--- config.mk ---
export PLATFORM = ihp-sg13g2
export DESIGN_NAME = calc_execute_controller
export DESIGN_NICKNAME = d
export VERILOG_FILES = /design/src/rtl/calc_pkg.sv /design/src/rtl/calc_iter_step.sv /design/src/rtl/calc_execute_controller.sv
export SDC_FILE = /design/constraint.sdc
export NUM_CORES = 1
export LEC_CHECK = 0
export ABC_AREA = 1
export BUFFER_PORTS_ARGS = -buffer_cell sg13g2_buf_4
export CORE_MARGIN = 20
export CORE_UTILIZATION = 45
export DETAILED_ROUTE_END_ITERATION = 8
export HOLD_SLACK_MARGIN = 0.02
export PLACE_DENSITY_LB_ADDON = 0.12
export RECOVER_POWER = 50
export SYNTH_ARGS = -nofsm -noshare
export SYNTH_HDL_FRONTEND = slang
export SYNTH_HIERARCHICAL = 1
export SYNTH_SLANG_ARGS = --single-unit
--- constraint.sdc ---
create_clock -name clk -period 6.4 [get_ports clk]
set_input_delay 0.32 -clock clk [delete_from_list [all_inputs] [get_ports clk]]
set_output_delay 0.32 -clock clk [all_outputs]
set_load 0.02 [all_outputs]
--- src/rtl/calc_pkg.sv ---
`default_nettype none
// ============================================================================
//  Module      : calc_pkg
//  Description : Shared types and constants for the calculator execute block.
//                Holds the opcode encoding, the controller state encoding,
//                the iteration count of the multi-cycle operations and the
//                value reported for a divide by zero.
//  Revision    : 1.0 - initial release
// ============================================================================
package calc_pkg;

    // Number of ITER cycles for the iterative operations (one bit per cycle).
    localparam int ITER_COUNT = 16;
    localparam int CNT_W      = $clog2(ITER_COUNT);

    // Result reported when a division is attempted with a zero divisor.
    localparam logic [31:0] DIV0_RESULT = 32'hFFFF_FFFF;

    typedef enum logic [1:0] {
        OP_ADD = 2'b00,
        OP_SUB = 2'b01,
        OP_MUL = 2'b10,
        OP_DIV = 2'b11
    } calc_op_e;

    typedef enum logic [1:0] {
        ST_IDLE = 2'b00,
        ST_LOAD = 2'b01,
        ST_ITER = 2'b10,
        ST_DONE = 2'b11
    } calc_state_e;

endpackage
`default_nettype wire

--- src/rtl/calc_iter_step.sv ---
`default_nettype none
// ============================================================================
//  Module      : calc_iter_step
//  Description : One combinational step of the iterative datapath. Both
//                operations consume the shift register MSB first:
//                  mul : acc = (acc << 1) + (shreg[15] ? operand : 0)
//                        shreg shifts left, zero fill.
//                  div : restoring division; acc[15:0] is the partial
//                        remainder, shreg holds the dividend shifting out and
//                        the quotient bits shifting in.
//  Ports       : i_is_div  - select divide step (else multiply step)
//                i_acc     - accumulator / partial remainder in
//                i_shreg   - multiplier / dividend-quotient register in
//                i_operand - multiplicand / divisor
//                o_acc     - next accumulator / partial remainder
//                o_shreg   - next shift register
//  Revision    : 1.0 - initial release
// ============================================================================
module calc_iter_step (
    input  logic        i_is_div,
    input  logic [31:0] i_acc,
    input  logic [15:0] i_shreg,
    input  logic [15:0] i_operand,
    output logic [31:0] o_acc,
    output logic [15:0] o_shreg
);

    logic [31:0] w_mul_acc;
    logic [16:0] w_trial;
    logic [15:0] w_rem_sub;
    logic        w_fits;

    assign w_mul_acc = (i_acc << 1) + (i_shreg[15] ? {16'h0000, i_operand} : 32'h0000_0000);

    // The shifted remainder needs 17 bits for the compare. When the divisor
    // fits, the difference is below the divisor and so fits in 16 bits,
    // which lets the subtraction itself stay 16 bits wide.
    assign w_trial   = {i_acc[15:0], i_shreg[15]};
    assign w_fits    = (w_trial >= {1'b0, i_operand});
    assign w_rem_sub = w_trial[15:0] - i_operand;

    always_comb begin
        o_acc   = w_mul_acc;
        o_shreg = {i_shreg[14:0], 1'b0};
        if (i_is_div) begin
            o_acc   = {16'h0000, (w_fits ? w_rem_sub : w_trial[15:0])};
            o_shreg = {i_shreg[14:0], w_fits};
        end
    end

endmodule
`default_nettype wire

--- src/rtl/calc_execute_controller.sv ---
`default_nettype none
// ============================================================================
//  Module      : calc_execute_controller
//  Description : Execute controller of a 16-bit calculator. Operands and the
//                opcode are latched from the switches; a rising edge of
//                compute_req starts an add/sub (single cycle), or a mul/div
//                (16 iterations). The result is published on entry to DONE.
//  Ports       : clk             - system clock, rising edge
//                reset           - asynchronous active-high reset
//                switches[15:0]  - operand / opcode source
//                store_num1      - load operand A from switches
//                store_num2      - load operand B from switches
//                store_operation - load opcode from switches[1:0]
//                compute_req     - start request (rising edge)
//                busy            - computation in progress (LOAD/ITER)
//                done            - one-cycle completion pulse
//                result[31:0]    - last completed answer
//                div_error       - last completion was a divide by zero
//                op_code[1:0]    - currently stored opcode
//  Revision    : 1.0 - initial release
// ============================================================================
module calc_execute_controller
    import calc_pkg::*;
(
    input  logic        clk,
    input  logic        reset,
    input  logic [15:0] switches,
    input  logic        store_num1,
    input  logic        store_num2,
    input  logic        store_operation,
    input  logic        compute_req,
    output logic        busy,
    output logic        done,
    output logic [31:0] result,
    output logic        div_error,
    output logic [1:0]  op_code
);

    calc_state_e      r_state;
    calc_state_e      w_next_state;

    logic [15:0]      r_num_a;
    logic [15:0]      r_num_b;
    calc_op_e         r_op;

    logic             r_req_prev;
    logic             r_armed;
    logic             w_req_edge;

    logic [CNT_W-1:0] r_count;
    calc_op_e         r_snap_op;
    logic [15:0]      r_snap_b;
    logic [31:0]      r_acc;
    logic [15:0]      r_shreg;

    logic [31:0]      r_result;
    logic             r_div_error;

    logic [16:0]      w_sum;
    logic [16:0]      w_diff;
    logic [31:0]      w_quick_result;
    logic             w_quick_is_div0;

    logic [31:0]      w_step_acc;
    logic [15:0]      w_step_shreg;
    logic             w_snap_is_div;

    // ------------------------------------------------------------------
    // Start detection. r_armed stays low after reset until compute_req has
    // been seen low, so a level held through reset cannot pose as an edge.
    // ------------------------------------------------------------------
    assign w_req_edge = compute_req & ~r_req_prev & r_armed;

    // ------------------------------------------------------------------
    // Single-cycle results, evaluated from the stored operands in LOAD
    // (stores are blocked while busy, so they equal the snapshot).
    // ------------------------------------------------------------------
    assign w_sum           = {1'b0, r_num_a} + {1'b0, r_num_b};
    assign w_diff          = {1'b0, r_num_a} - {1'b0, r_num_b};
    assign w_quick_is_div0 = (r_op == OP_DIV) && (r_num_b == 16'h0000);

    always_comb begin
        w_quick_result = DIV0_RESULT;
        case (r_op)
            OP_ADD:  w_quick_result = {15'd0, w_sum};
            OP_SUB:  w_quick_result = {{15{w_diff[16]}}, w_diff};
            default: w_quick_result = DIV0_RESULT;
        endcase
    end

    // ------------------------------------------------------------------
    // Iterative step
    // ------------------------------------------------------------------
    assign w_snap_is_div = (r_snap_op == OP_DIV);

    calc_iter_step u_iter_step (
        .i_is_div  (w_snap_is_div),
        .i_acc     (r_acc),
        .i_shreg   (r_shreg),
        .i_operand (r_snap_b),
        .o_acc     (w_step_acc),
        .o_shreg   (w_step_shreg)
    );

    // ------------------------------------------------------------------
    // FSM next state and outputs
    // ------------------------------------------------------------------
    always_comb begin
        w_next_state = r_state;
        busy         = 1'b0;
        done         = 1'b0;
        case (r_state)
            ST_IDLE: begin
                if (w_req_edge) begin
                    w_next_state = ST_LOAD;
                end
            end
            ST_LOAD: begin
                busy = 1'b1;
                if ((r_op == OP_ADD) || (r_op == OP_SUB) || w_quick_is_div0) begin
                    w_next_state = ST_DONE;
                end else begin
                    w_next_state = ST_ITER;
                end
            end
            ST_ITER: begin
                busy = 1'b1;
                if (r_count == '0) begin
                    w_next_state = ST_DONE;
                end
            end
            ST_DONE: begin
                done         = 1'b1;
                w_next_state = ST_IDLE;
            end
            default: begin
                w_next_state = ST_IDLE;
            end
        endcase
    end

    // ------------------------------------------------------------------
    // State, latches and datapath registers
    // ------------------------------------------------------------------
    always_ff @(posedge clk or posedge reset) begin
        if (reset) begin
            r_state     <= ST_IDLE;
            r_num_a     <= 16'h0000;
            r_num_b     <= 16'h0000;
            r_op        <= OP_ADD;
            r_req_prev  <= 1'b0;
            r_armed     <= 1'b0;
            r_count     <= '0;
            r_snap_op   <= OP_ADD;
            r_snap_b    <= 16'h0000;
            r_acc       <= 32'h0000_0000;
            r_shreg     <= 16'h0000;
            r_result    <= 32'h0000_0000;
            r_div_error <= 1'b0;
        end else begin
            // History always follows the input, so an edge landing in DONE
            // is consumed here and is not replayed once back in IDLE.
            r_req_prev <= compute_req;
            r_armed    <= r_armed | ~compute_req;
            r_state    <= w_next_state;

            if (!busy) begin
                if (store_num1) begin
                    r_num_a <= switches;
                end
                if (store_num2) begin
                    r_num_b <= switches;
                end
                if (store_operation) begin
                    r_op <= calc_op_e'(switches[1:0]);
                end
            end

            case (r_state)
                ST_LOAD: begin
                    r_count   <= CNT_W'(ITER_COUNT - 1);
                    r_snap_op <= r_op;
                    r_snap_b  <= r_num_b;
                    r_shreg   <= r_num_a;
                    r_acc     <= 32'h0000_0000;
                    if (w_next_state == ST_DONE) begin
                        r_result    <= w_quick_result;
                        r_div_error <= w_quick_is_div0;
                    end
                end
                ST_ITER: begin
                    r_acc   <= w_step_acc;
                    r_shreg <= w_step_shreg;
                    if (r_count != '0) begin
                        r_count <= r_count - 1'b1;
                    end else begin
                        // Last step: publish straight from the step outputs.
                        r_result    <= w_snap_is_div ? {w_step_acc[15:0], w_step_shreg}
                                                     : w_step_acc;
                        r_div_error <= 1'b0;
                    end
                end
                default: begin
                end
            endcase
        end
    end

    assign result    = r_result;
    assign div_error = r_div_error;
    assign op_code   = r_op;

endmodule
`default_nettype wire

After elaboration in Yosys (flattened, before gate mapping)
Cells that the tools add are included.

Bits in registers: 140. Bits in latches: 0. RAM bits: 0. ROM bits: 0. Input port bits: 22. Output and inout bits: 37. Word-level logic and storage cells: 72. Memories: 0.

$add $sub $neg: 5. Multipliers: 0. Div/mod/pow operators: 0. $lt $le $gt $ge: 1. Equality and inequality tests: 10. Shifts and indexed selects: 0. Mux-type cells: 22. Bitwise operators: 6. Reduce and logical (&&, ||, !) cells: 15.

Operator list (count): $mux 32 (4); $pmux 32 s2 (2); $pmux 31 s2 (1); $add 32x16->32 (1); $mux 16 (2); $pmux 16 s2 (1); $add 16x16->17 (1); $ge 17x16->1 (1); $sub 16x16->17 (1); $logic_not 16->1 (1); $sub 16x16->16 (1); $eq 2x2->1 const B (5); $pmux 2 s4 (1); $pmux 4 s2 (1); $reduce_and 2->1 (4); $mux 1 (6); $ne 2x2->1 const B (3); $eq 2x1->1 const B (2); $logic_not 2->1 (2); $logic_not 4->1 (1); $mux 2 (2); $mux 4 (1); $reduce_bool 4->1 (1); $sub 4x1->4 const B (1); 9 further kinds (13).

Logic depth before layout (Yosys ltp)
Gate-level depths: netlist (run 1).

Depth after elaboration: 8. Mapped depth: 34.

Hierarchy
Netlist (run 1), hierarchy kept.

By module, submodules not included: calc_execute_controller (times used 1, cells each 881, area each 13029.3 sq um); calc_iter_step (times used 1, cells each 417, area each 3534.1 sq um).

Worst setup path after synthesis (run 1)
OpenSTA, ideal clock, no wires.

Path kind: register to register. From: register r_shreg[15]. To: register r_result[29] (netlist: result[29]). Library setup time: 0.123 ns. Arrival: 2.143 ns. Data required time: 6.277 ns. Setup slack: 4.134 ns. Stages on the path, launching flop included: 25. Buffers on the path: 1. Period minus slack after synthesis: 2.266 ns. Path through: dfrbpq_1 > buf_8 > nand3_1 > o21ai_1 > nand2_2 > nand3_1 > nand3_1 > nand3_1 > nand3_1 > nand2_2 > nand3_1 > nand3_1 > nand3_1 > nand2_2 > nand4_1 > nand2_2 > nand2b_2 > nor2b_2 > nand2_1 > nand2_1 > nor2b_2 > nand2_1 > a22oi_1 > nor2_1 > a21oi_1.

Word-level cells in the longest chain between the ends: 6. Elaborated cells between the ends (all ways): 9.

RTL lines: start: declaration (RTL line calc_execute_controller.sv:54) `logic [15:0] r_shreg;`; start signal: assignment (RTL line calc_execute_controller.sv:184) `r_shreg <= r_num_a;`; start signal: assignment (RTL line calc_execute_controller.sv:193) `r_shreg <= w_step_shreg;`; $mux 16 (RTL line calc_iter_step.sv:33) `assign w_mul_acc = (i_acc << 1) + (i_shreg[15] ? {16'h0000, i_operand} : 32'h0000_0000);`; $add 32x16->32 (RTL line calc_iter_step.sv:33); $mux 32 (RTL line calc_iter_step.sv:45) `if (i_is_div) begin`; named net w_step_acc[29] (RTL line calc_execute_controller.sv:64) `logic [31:0] w_step_acc;`; $mux 32 (RTL line calc_execute_controller.sv:198) `r_result <= w_snap_is_div ? {w_step_acc[15:0], w_step_shreg}`; $mux 32 (RTL line calc_execute_controller.sv:194) `if (r_count != '0) begin`; $pmux 32 s2 (RTL line calc_execute_controller.sv:179) `case (r_state)`; end signal: assignment (RTL line calc_execute_controller.sv:187) `r_result <= w_quick_result;`; end signal: assignment (RTL line calc_execute_controller.sv:198); end: declaration (RTL line calc_execute_controller.sv:56) `logic [31:0] r_result;`.

The timed path passes the listed nets, and every way through them passes these cells. The select of a mux whose other input is x is not followed. A chain may end at the register's enable or synchronous reset.

Worst setup path after layout (run 1)
From: register r_shreg[15]. To: register r_result[16] (netlist: result[16]).

Word-level cells in the longest chain between the ends: 6. Elaborated cells between the ends (all ways): 9.

RTL lines (RTL line): $mux 16 (tied with other cells) (calc_iter_step.sv:33); $add 32x16->32 / $mux 16 (equally long branches) (calc_iter_step.sv:33, calc_iter_step.sv:46); $mux 32 * (calc_iter_step.sv:45); named net w_step_acc[0] (calc_execute_controller.sv:64); $mux 32 * (calc_execute_controller.sv:198); $mux 32 * (calc_execute_controller.sv:194); $pmux 32 s2 * (calc_execute_controller.sv:179).

The timed path passes the listed nets; every way through them passes the cells marked *. The select of a mux whose other input is x is not followed.

==> flow_summary.toml, run 1 <==
[pwr]
sw_frac_of_total = 0.3838
p_comb_frac = 0.411
p_int_mw = 3.146
p_switching_mw = 1.960
leakage_nw = 1127
ir_drop_uv = 9356
p_clk_frac = 0.210
pwr-share-seq = 0.379
p_per_area_mw_per_mm2 = 271.9

[run_status]
violations = "max-fanout violations"
status = "finished with violations"

[setup_path]
worst_ep_required_time_ns = 6.65
worstSetupPathDepth = 26
ff2ff_path_depth = 26
endpoint_kind = "flip-flop"
crit-reg2reg-capture = "result[16]"
critPathLaunchType = "flip-flop"
r2r_slack_ns = 3.41
slowest_delay_ns = 0.24
slowest_stage = "dfrbpq_1"
crit_buf_inv = 2
worst_path_most_repeated_cell = "nand2_1"
critical_path_class = "reg2reg"
path_delay_family = "simple AND/OR/NAND/NOR gates"
critPathMaxFanout = 8
crit_arrival_ns = 3.23
rr_startpoint = "r_shreg[15]"

[yosys]
synth_warnings = 4
syn-mean-instance-area_um2 = 12.74
syn_inst = 1295
syn-num-nets = 1317
syn_area_mm2 = 0.01650

[global_route]
grt_max_degree = 17
grtUsageTotal = 0.09026
antenna_found_initial = 0
grt_pass1_vias = 8758
grt_pass1_wl_um = 57200
grt_overflow_total = 0

[cts]
h-tree-depth = 5
clockBufferDepth = 3
cts-root-buf = "buf_8"
clock-sinks = 140
cts_made_buffers = 49
ctsResizeCount = 0
path_clk_slew_ns = 0.03
clkLatencyLatePin_ns = 0.37
cts_tree = "built"

[sta]
fanout_violations = 1
skew_ns = 0.007198
rsz0062_at_grt = "no"
slew_headroom = 0.8253
fmax_mhz = 334.7
tns_ns = 0
fin_crit_ns = 2.988
hold_viol = 0
setup_violations = 0
drv_slew = 0
worst_pin_slew_ns = 0.4381
period_share = 0.4668

[floorplanning]
die-area_mm2 = 0.05359
initial_core_util = 0.4664
io_pins = 59
num_rows = 49
die_w_um = 231.5
die_h_um = 231.5
tapCellCount = 0
core_mm2 = 0.03538

[detailed_routing]
ant_nets = 0
drc = 0
wire_per_inst_um = 25.26
metal3WireLength_um = 16350
wl_metal4_um = 1383
drt_wl_total_um = 36320
metal2_length_um = 18570
avgViaCountPerCell = 6.107
firstDrtPassIters = 4
drt_iter0_markers = 444
vias = 8782

[worst_hold_path]
hold_end = "r_num_a[6]"
hold_path_startpoint = "switches[6]"
min_path_cells = 3
hold_class = "in2reg"

[finish]
nNetsFinal = 1450
final_util = 0.5308
antennaDiodeCount = 0
drive_gt1_frac = 0.08832
area_growth_pct = 13.81

[placement]
port_buffers = 58
dp_hpwl_um = 28840
place.gp.congestion = 0.5157

[run]
drv_cap = 0
==> metal layers <==
metal   vias to the layer above  global-route usage  share of wire
Metal5                        -                   0        0.00063
Metal4                        2            0.001215          0.038
Metal3                      210              0.1477           0.45
Metal2                     3981              0.2195           0.51
Metal1                     4589                   -              -
==> repair_timing <==
action	4_1_cts	5_1_grt
hold endpoints to repair	0	1
hold buffers	0	1
setup buffers	0	0
==> state kept, by name, indices dropped and copies added, names as in the netlist <==
register and count:
r_state 2, r_req_prev 1, result 32, r_num_b 16
r_acc 31, r_shreg 16, r_num_a 16, div_error 1
r_snap_op 2, op_code 2, r_armed 1, r_count 4
r_snap_b 16
==> area by class of cell <==
| cell class | count | area (um2) |
|---|---|---|
| clock buffer | 49 | 1504 |
| clock inverter | 12 | 65.32 |
| timing repair buffer | 150 | 1257 |
| fill | 2118 | 16600 |
| multi-input combinational | 881 | 7971 |
| sequential | 140 | 6858 |
| inverter | 206 | 1125 |
==> worst max path at each step <==
| stage | start | to | slack (ns) |
|---|---|---|---|
| after CTS | r_num_a[1] | result[27] | 3.49 |
| after detailed placement | r_shreg[15] | result[16] | 3.50 |
| final | r_shreg[15] | result[16] | 3.41 |
| after floorplan | reset | div_error | 3.48 |
| after global placement | r_shreg[15] | result[16] | 3.54 |
| after global routing | r_shreg[15] | result[16] | 3.08 |
==> power by group through the flow <==
| stage | clock (mW) | combinational (mW) | sequential, mW |
|---|---|---|---|
| detailed placement | 0 | 2.13 | 1.96 |
| CTS | 1.08 | 2.15 | 1.95 |
| global route | 1.12 | 2.35 | 1.98 |
| floorplan | 0 | 1.49 | 1.92 |
| global placement | 0 | 2.13 | 1.95 |
| finish | 1.07 | 2.10 | 1.94 |
==> worst reg2reg max path, delay by kind of cell, from the launching register on <==
kind	cells	stage delay (ns)
buf+inv	2	0.27
simple gates	20	1.81
compound gates	4	0.53
flops	1	0.24
==> through the flow <==
stage,setup WS (ns),power (mW),instance area (um2),cells,hold slack (ns)
after global placement,3.536,4.078,17460,1376,0.2720
after global routing,3.075,5.457,18780,1438,0.1177
after CTS,3.485,5.179,19030,1437,0.02321
after detailed placement,3.498,4.091,17460,1376,0.2815
after floorplan,3.483,3.409,16500,1295,0.2586
final,3.412,5.107,18780,1438,0.1432
==> cell usage in the layout, fill, tap and decap left out <==
cell	count
buf_1	127
a221oi_1	1
o21ai_1	140
nor2b_1	15
buf_16	16
nand2b_2	3
nand2_2	39
inv_2	2
nor2b_2	2
nand4_1	18
nand2b_1	19
nand3_1	71
buf_4	20
dlygate4sd3_1	1
xor2_1	5
xnor2_1	34
nor4_1	1
dfrbpq_1	140
nand3b_1	5
dlygate4sd2_1	2
and3_1	3
nor2_2	1
and2_1	7
mux2_1	1
nor3_1	26
a21o_1	5
a21oi_1	96
a22oi_1	55
a21oi_2	11
inv_1	216
nand2_1	208
buf_8	33
nor2_1	115
(Power assumes the default switching activity.)
==> run 2: changes to the inputs <==
- ABC_AREA: 1 -> 0
- clock period: 6.4 -> 2.8 ns (I/O delays scaled with it)
==> run 2 against run 1 <==
Against the previous run: the run still ends with max-fanout violations unresolved; highest routed layer unchanged; via count up 19%; flip-flop and latch count unchanged; design area up 16%; critical endpoint is now result[18]; total power rose to 2.6 times the previous value; clock power up 130%; final cell count up 8.8%; non-clock buffer count up 82; fmax up 16%; global-route usage up 0.67 points.
==> flow_summary.toml, run 2 <==
[sta]
hold_viol = 0
fmax_mhz = 389.0
fin_crit_ns = 2.571
worst_pin_slew_ns = 0.5159
rsz0062_at_grt = "no"
tns_ns = 0
skew_ns = 0.007149
slew_headroom = 0.7942
fanout_violations = 1
setup_violations = 0
drv_slew = 0
period_share = 0.9182

[finish]
final_common_cell = "buf_1"
fin_cells = 1564
final_area_mm2 = 0.02178
drive_gt1_frac = 0.06841
area_growth_pct = 10.46
antennaDiodeCount = 0
nNetsFinal = 1576
most-common-layout-cells = "185 x buf_1, 140 x dfrbpq_1, 135 x inv_1"
largest_register_ffs = 32

[run_status]
violations = "max-fanout violations"
status = "finished with violations"

[cts]
cts_tree = "built"
path_clk_slew_ns = 0.03
cts_made_buffers = 49
clockBufferDepth = 3
clock-sinks = 140
cts-root-buf = "buf_8"
h-tree-depth = 5
clkLatencyLatePin_ns = 0.37

[yosys]
syn_area_mm2 = 0.01972
syn_inst = 1413
synth_warnings = 4
syn-mean-instance-area_um2 = 13.95
syn-num-nets = 1435

[floorplanning]
die_h_um = 249.3
core_mm2 = 0.04262
die_w_um = 249.3
tapCellCount = 0
num_rows = 54
die-area_mm2 = 0.06216
initial_core_util = 0.4626
io_pins = 59

[global_route]
grt_pass1_vias = 10289
grt_overflow_total = 0
grt_pass1_wl_um = 70460
antenna_found_initial = 0
grtUsageTotal = 0.09693
grt_max_degree = 17

[pwr]
leakage_nw = 1418
pwr-share-seq = 0.342
power_mw = 13.44
p_comb_frac = 0.475
p_switching_mw = 5.268
ir_drop_uv = 18270
p_per_area_mw_per_mm2 = 616.8
sw_frac_of_total = 0.3921
p_clk_frac = 0.183
p_int_mw = 8.166

[setup_path]
worst_ep_required_time_ns = 3.04
slowest_stage = "a221oi_1"
endpoint_kind = "flip-flop"
r2r_slack_ns = 0.23
slowest_delay_ns = 0.28
worstPathCellList = "nor2b_2 > a221oi_1 > o21ai_1 > a21o_1 > a21o_1 > a21oi_2 > buf_1 > nand3b_1 > a221oi_1 > xnor2_1 > buf_2 > mux2_1 > nand2_1 > a22oi_1"
critical_path_class = "reg2reg"
critPathMaxFanout = 8
crit_arrival_ns = 2.81
critPathLaunchType = "flip-flop"

[detailed_routing]
wire_per_inst_um = 29.02
firstDrtPassIters = 5
avgViaCountPerCell = 6.683
vias = 10452
drt_iter0_markers = 687
drc = 0
drt_wl_total_um = 45390
ant_nets = 0

[placement]
post_dp_cell_area_mm2 = 0.02009
port_buffers = 58
place_inst = 1478
dp_hpwl_um = 35590
place.gp.congestion = 0.4893

[run]
drv_cap = 0

[worst_hold_path]
hold_class = "in2reg"
-- run 2: worst max-delay path: cells and delay by family (launching register included) --
family | cells | cell delay (ns)
and+or+nand+nor | 3 | 0.30
AOI/OAI and AO/OA | 7 | 1.27
buffers and inverters | 2 | 0.35
xor gates and xnor gates | 1 | 0.20
DFF | 1 | 0.22
muxes | 1 | 0.11
-- run 2: routing by layer --
layer   up-vias  routed length [um]  global-route usage
Metal4        7                1668           0.0007756
Metal5        -                  52                   0
Metal2     4890               23270              0.2408
Metal3      285               20390              0.1553
Metal1     5270                   -                   -
-- run 2: path summary, 6_finish.rpt --
check | start | to | depth (start not counted)
setup / recovery | r_snap_b[0] | result[18] | 14
hold / removal | store_num2 | r_num_b[9] | 3
setup reg to reg | r_snap_b[0] | result[18] | 14
hold reg to reg | r_req_prev | r_state[0] | 1
max in group asynchronous | reset | result[7] | 5
min in group asynchronous | reset | r_shreg[11] | 2
-- run 2: timing repair --
| item | CTS | global route |
|---|---|---|
| hold endpoints to repair | 37 | 0 |
| gates resized for setup | 0 | 2 |
| setup buffers | 0 | 7 |
| hold buffers | 18 | 0 |
| setup endpoints to repair | 0 | 25 |
-- run 2: area by class of cell --
| type | instances | area [um2] |
|---|---|---|
| fill | 2518 | 20840 |
| multi-input combinational | 1007 | 10650 |
| sequential | 140 | 6858 |
| timing repair buffer | 232 | 2030 |
| clock buffer | 49 | 1504 |
| inverter | 124 | 676.8 |
| clock inverter | 12 | 65.32 |
-- run 2: through the flow --
stage	hold WS [ns]	setup slack, ns	utilization
CTS	0.1178	0.08632	0.5152
finish	0.1350	0.2292	0.5110
floorplan	0.1722	0.06290	-
detailed placement	0.2411	0.09471	0.4714
global route	0.1349	0.03661	0.5110
global placement	0.2408	0.1470	0.4714
-- run 2: power groups by stage --
stage                     Clock (mW)  Sequential (mW)  Combinational [mW]
final                           2.46             4.59                6.38
after global routing            2.58             4.70                7.03
after CTS                       2.48             4.60                6.43
after detailed placement           0             4.62                6.38
after global placement             0             4.61                6.33
after floorplan                    0             4.35                5.03
==> run 3: changes to the inputs <==
==> constraint.sdc (replaced) <==
create_clock -name clk -period 2.8 [get_ports clk]
set_input_delay 0.56 -clock clk [delete_from_list [all_inputs] [get_ports clk]]
set_output_delay 0.56 -clock clk [all_outputs]
set_load 0.02 [all_outputs]
==> run 3 against run 2 <==
Against the previous run: the run still ends with max-fanout violations unresolved; utilization down 0.33 points; global-route usage down 0.16 points; fmax down 0.96%; clock power about the same; count of clock-buffer cells in the layout unchanged; combinational power about the same; register-to-register slack worse by 0.02 ns; design area down 0.64%; sequential power about the same; sequential share of layout area up 0.20 points; flip-flop and latch count unchanged.
==> flow_summary.toml, run 3 (same netlist as run 2, synthesis figures left out) <==
[sta]
setup_violations = 0
drv_slew = 0
fanout_violations = 1
worst_slack_ns = 0.2043
rsz0062_at_grt = "no"
worst_pin_slew_ns = 0.5840
fin_crit_ns = 2.596
period_share = 0.9270
skew_ns = 0.007702
slew_headroom = 0.7671
fmax_mhz = 385.3
hold_viol = 0
tns_ns = 0

[placement]
place.gp.congestion = 0.4958
port_buffers = 58
dp_hpwl_um = 35320
post-place-ws_ns = 0.1221

[finish]
final_util = 0.5077
most-common-layout-cells = "167 x buf_1, 140 x dfrbpq_1, 135 x inv_1"
nNetsFinal = 1559
largest_register_ffs = 32
area_growth_pct = 9.754
drive_gt1_frac = 0.08145
final_common_cell = "buf_1"
antennaDiodeCount = 0

[detailed_routing]
drc = 0
drt_iter0_markers = 581
avgViaCountPerCell = 6.604
drt_wl_total_um = 44790
firstDrtPassIters = 5
ant_nets = 0
vias = 10216
wire_per_inst_um = 28.95

[pwr]
p_per_area_mw_per_mm2 = 623.0
ir_drop_uv = 9811
leakage_nw = 1420
power_mw = 13.48

[global_route]
grt_pass1_wl_um = 69620
grt_max_degree = 17
grtUsageTotal = 0.09533
grt_pass1_vias = 10267
grt_overflow_total = 0
antenna_found_initial = 0

[setup_path]
worstPathCellList = "nor2b_2 > a221oi_1 > o21ai_1 > a21o_1 > a21o_1 > a21oi_2 > buf_1 > buf_1 > nand4_1 > nand4_1 > nor3_1 > buf_1 > nand2_1 > nand4_1 > o21ai_1 > a21oi_1"
crit-reg2reg-capture = "result[6]"
slowest_stage = "o21ai_1"
critPathMaxFanout = 7
endpoint_kind = "flip-flop"
crit_buf_inv = 3
r2r_slack_ns = 0.20
rr_startpoint = "r_snap_b[0]"
critPathLaunchType = "flip-flop"
worst_ep_required_time_ns = 3.05
critical_path_class = "reg2reg"
path_delay_family = "compound AO/OA/AOI/OAI gates"
slowest_delay_ns = 0.26
crit_arrival_ns = 2.84
ff2ff_path_depth = 16

[run]
drv_cap = 0

[cts]
clock-sinks = 140
clkLatencyLatePin_ns = 0.37
cts_made_buffers = 49
cts-root-buf = "buf_8"
h-tree-depth = 5
cts_tree = "built"
path_clk_slew_ns = 0.03
clockBufferDepth = 3

[run_status]
violations = "max-fanout violations"
status = "finished with violations"

[floorplanning]
die-area_mm2 = 0.06216
num_rows = 54
initial_core_util = 0.4626
io_pins = 59
core_mm2 = 0.04262
die_w_um = 249.3
tapCellCount = 0
die_h_um = 249.3

[worst_hold_path]
min_path_cells = 1
hold_end = "r_state[0]"
hold_path_startpoint = "r_req_prev"
hold_class = "reg2reg"
==> run 3: cell count changes in the layout (fill, tap and decap cells not counted), sizes merged <==
cell	delta
buf	+1
dlygate4sd3	-18
==> run 3: what timing repair did <==
action / 4_1_cts / 5_1_grt
setup buffers: 0 / 8
endpoints found under the hold margin: 0 / 0
endpoints found under the setup margin: 0 / 10
hold buffers: 0 / 0
resized for setup: 0 / 2
==> run 3: through the flow <==
stage	std cells	area [um2]	hold WS [ns]
2_1_floorplan	1413	19720	0.2447
3_3_place_gp	1478	20120	0.2519
3_5_place_dp	1478	20120	0.2514
4_1_cts	1539	21690	0.2634
5_1_grt	1547	21640	0.2763
6_report	1547	21640	0.2602
==> run 3: power by group <==
group / internal, mW / total, mW / switching, mW
combinational: 2.58 / 6.41 / 3.83
clock: 1.71 / 2.47 / 0.760
sequential: 3.93 / 4.60 / 0.676
==> run 3: how the worst max path moves through the flow <==
stage / start / endpoint / slack, ns / cells after the start
after floorplan: r_shreg[15] / result[2] / 0.73 / 14
after global placement: r_snap_b[1] / result[14] / 0.15 / 14
after detailed placement: r_snap_b[1] / result[14] / 0.12 / 14
after CTS: r_snap_b[1] / result[14] / 0.09 / 14
after global routing: r_shreg[15] / result[20] / 0.004 / 14
final: r_snap_b[0] / result[6] / 0.20 / 16
==> run 3: layout make-up <==
class | instances | area [um2]
multi-input cells | 1007 | 10650
flip-flops and latches | 140 | 6858
inverters | 124 | 676.8
clock buffers | 49 | 1504
fillers | 2550 | 20980
repair buffers | 215 | 1891
clock inverters | 12 | 65.32
==> run 3: per-layer routing <==
metal / global-route usage / wire [um] / up-vias
Metal5: 0 / 0 / -
Metal3: 0.1543 / 20120 / 244
Metal1: - / - / 5236
Metal4: 0.0005641 / 1280 / 0
Metal2: 0.2349 / 23390 / 4736
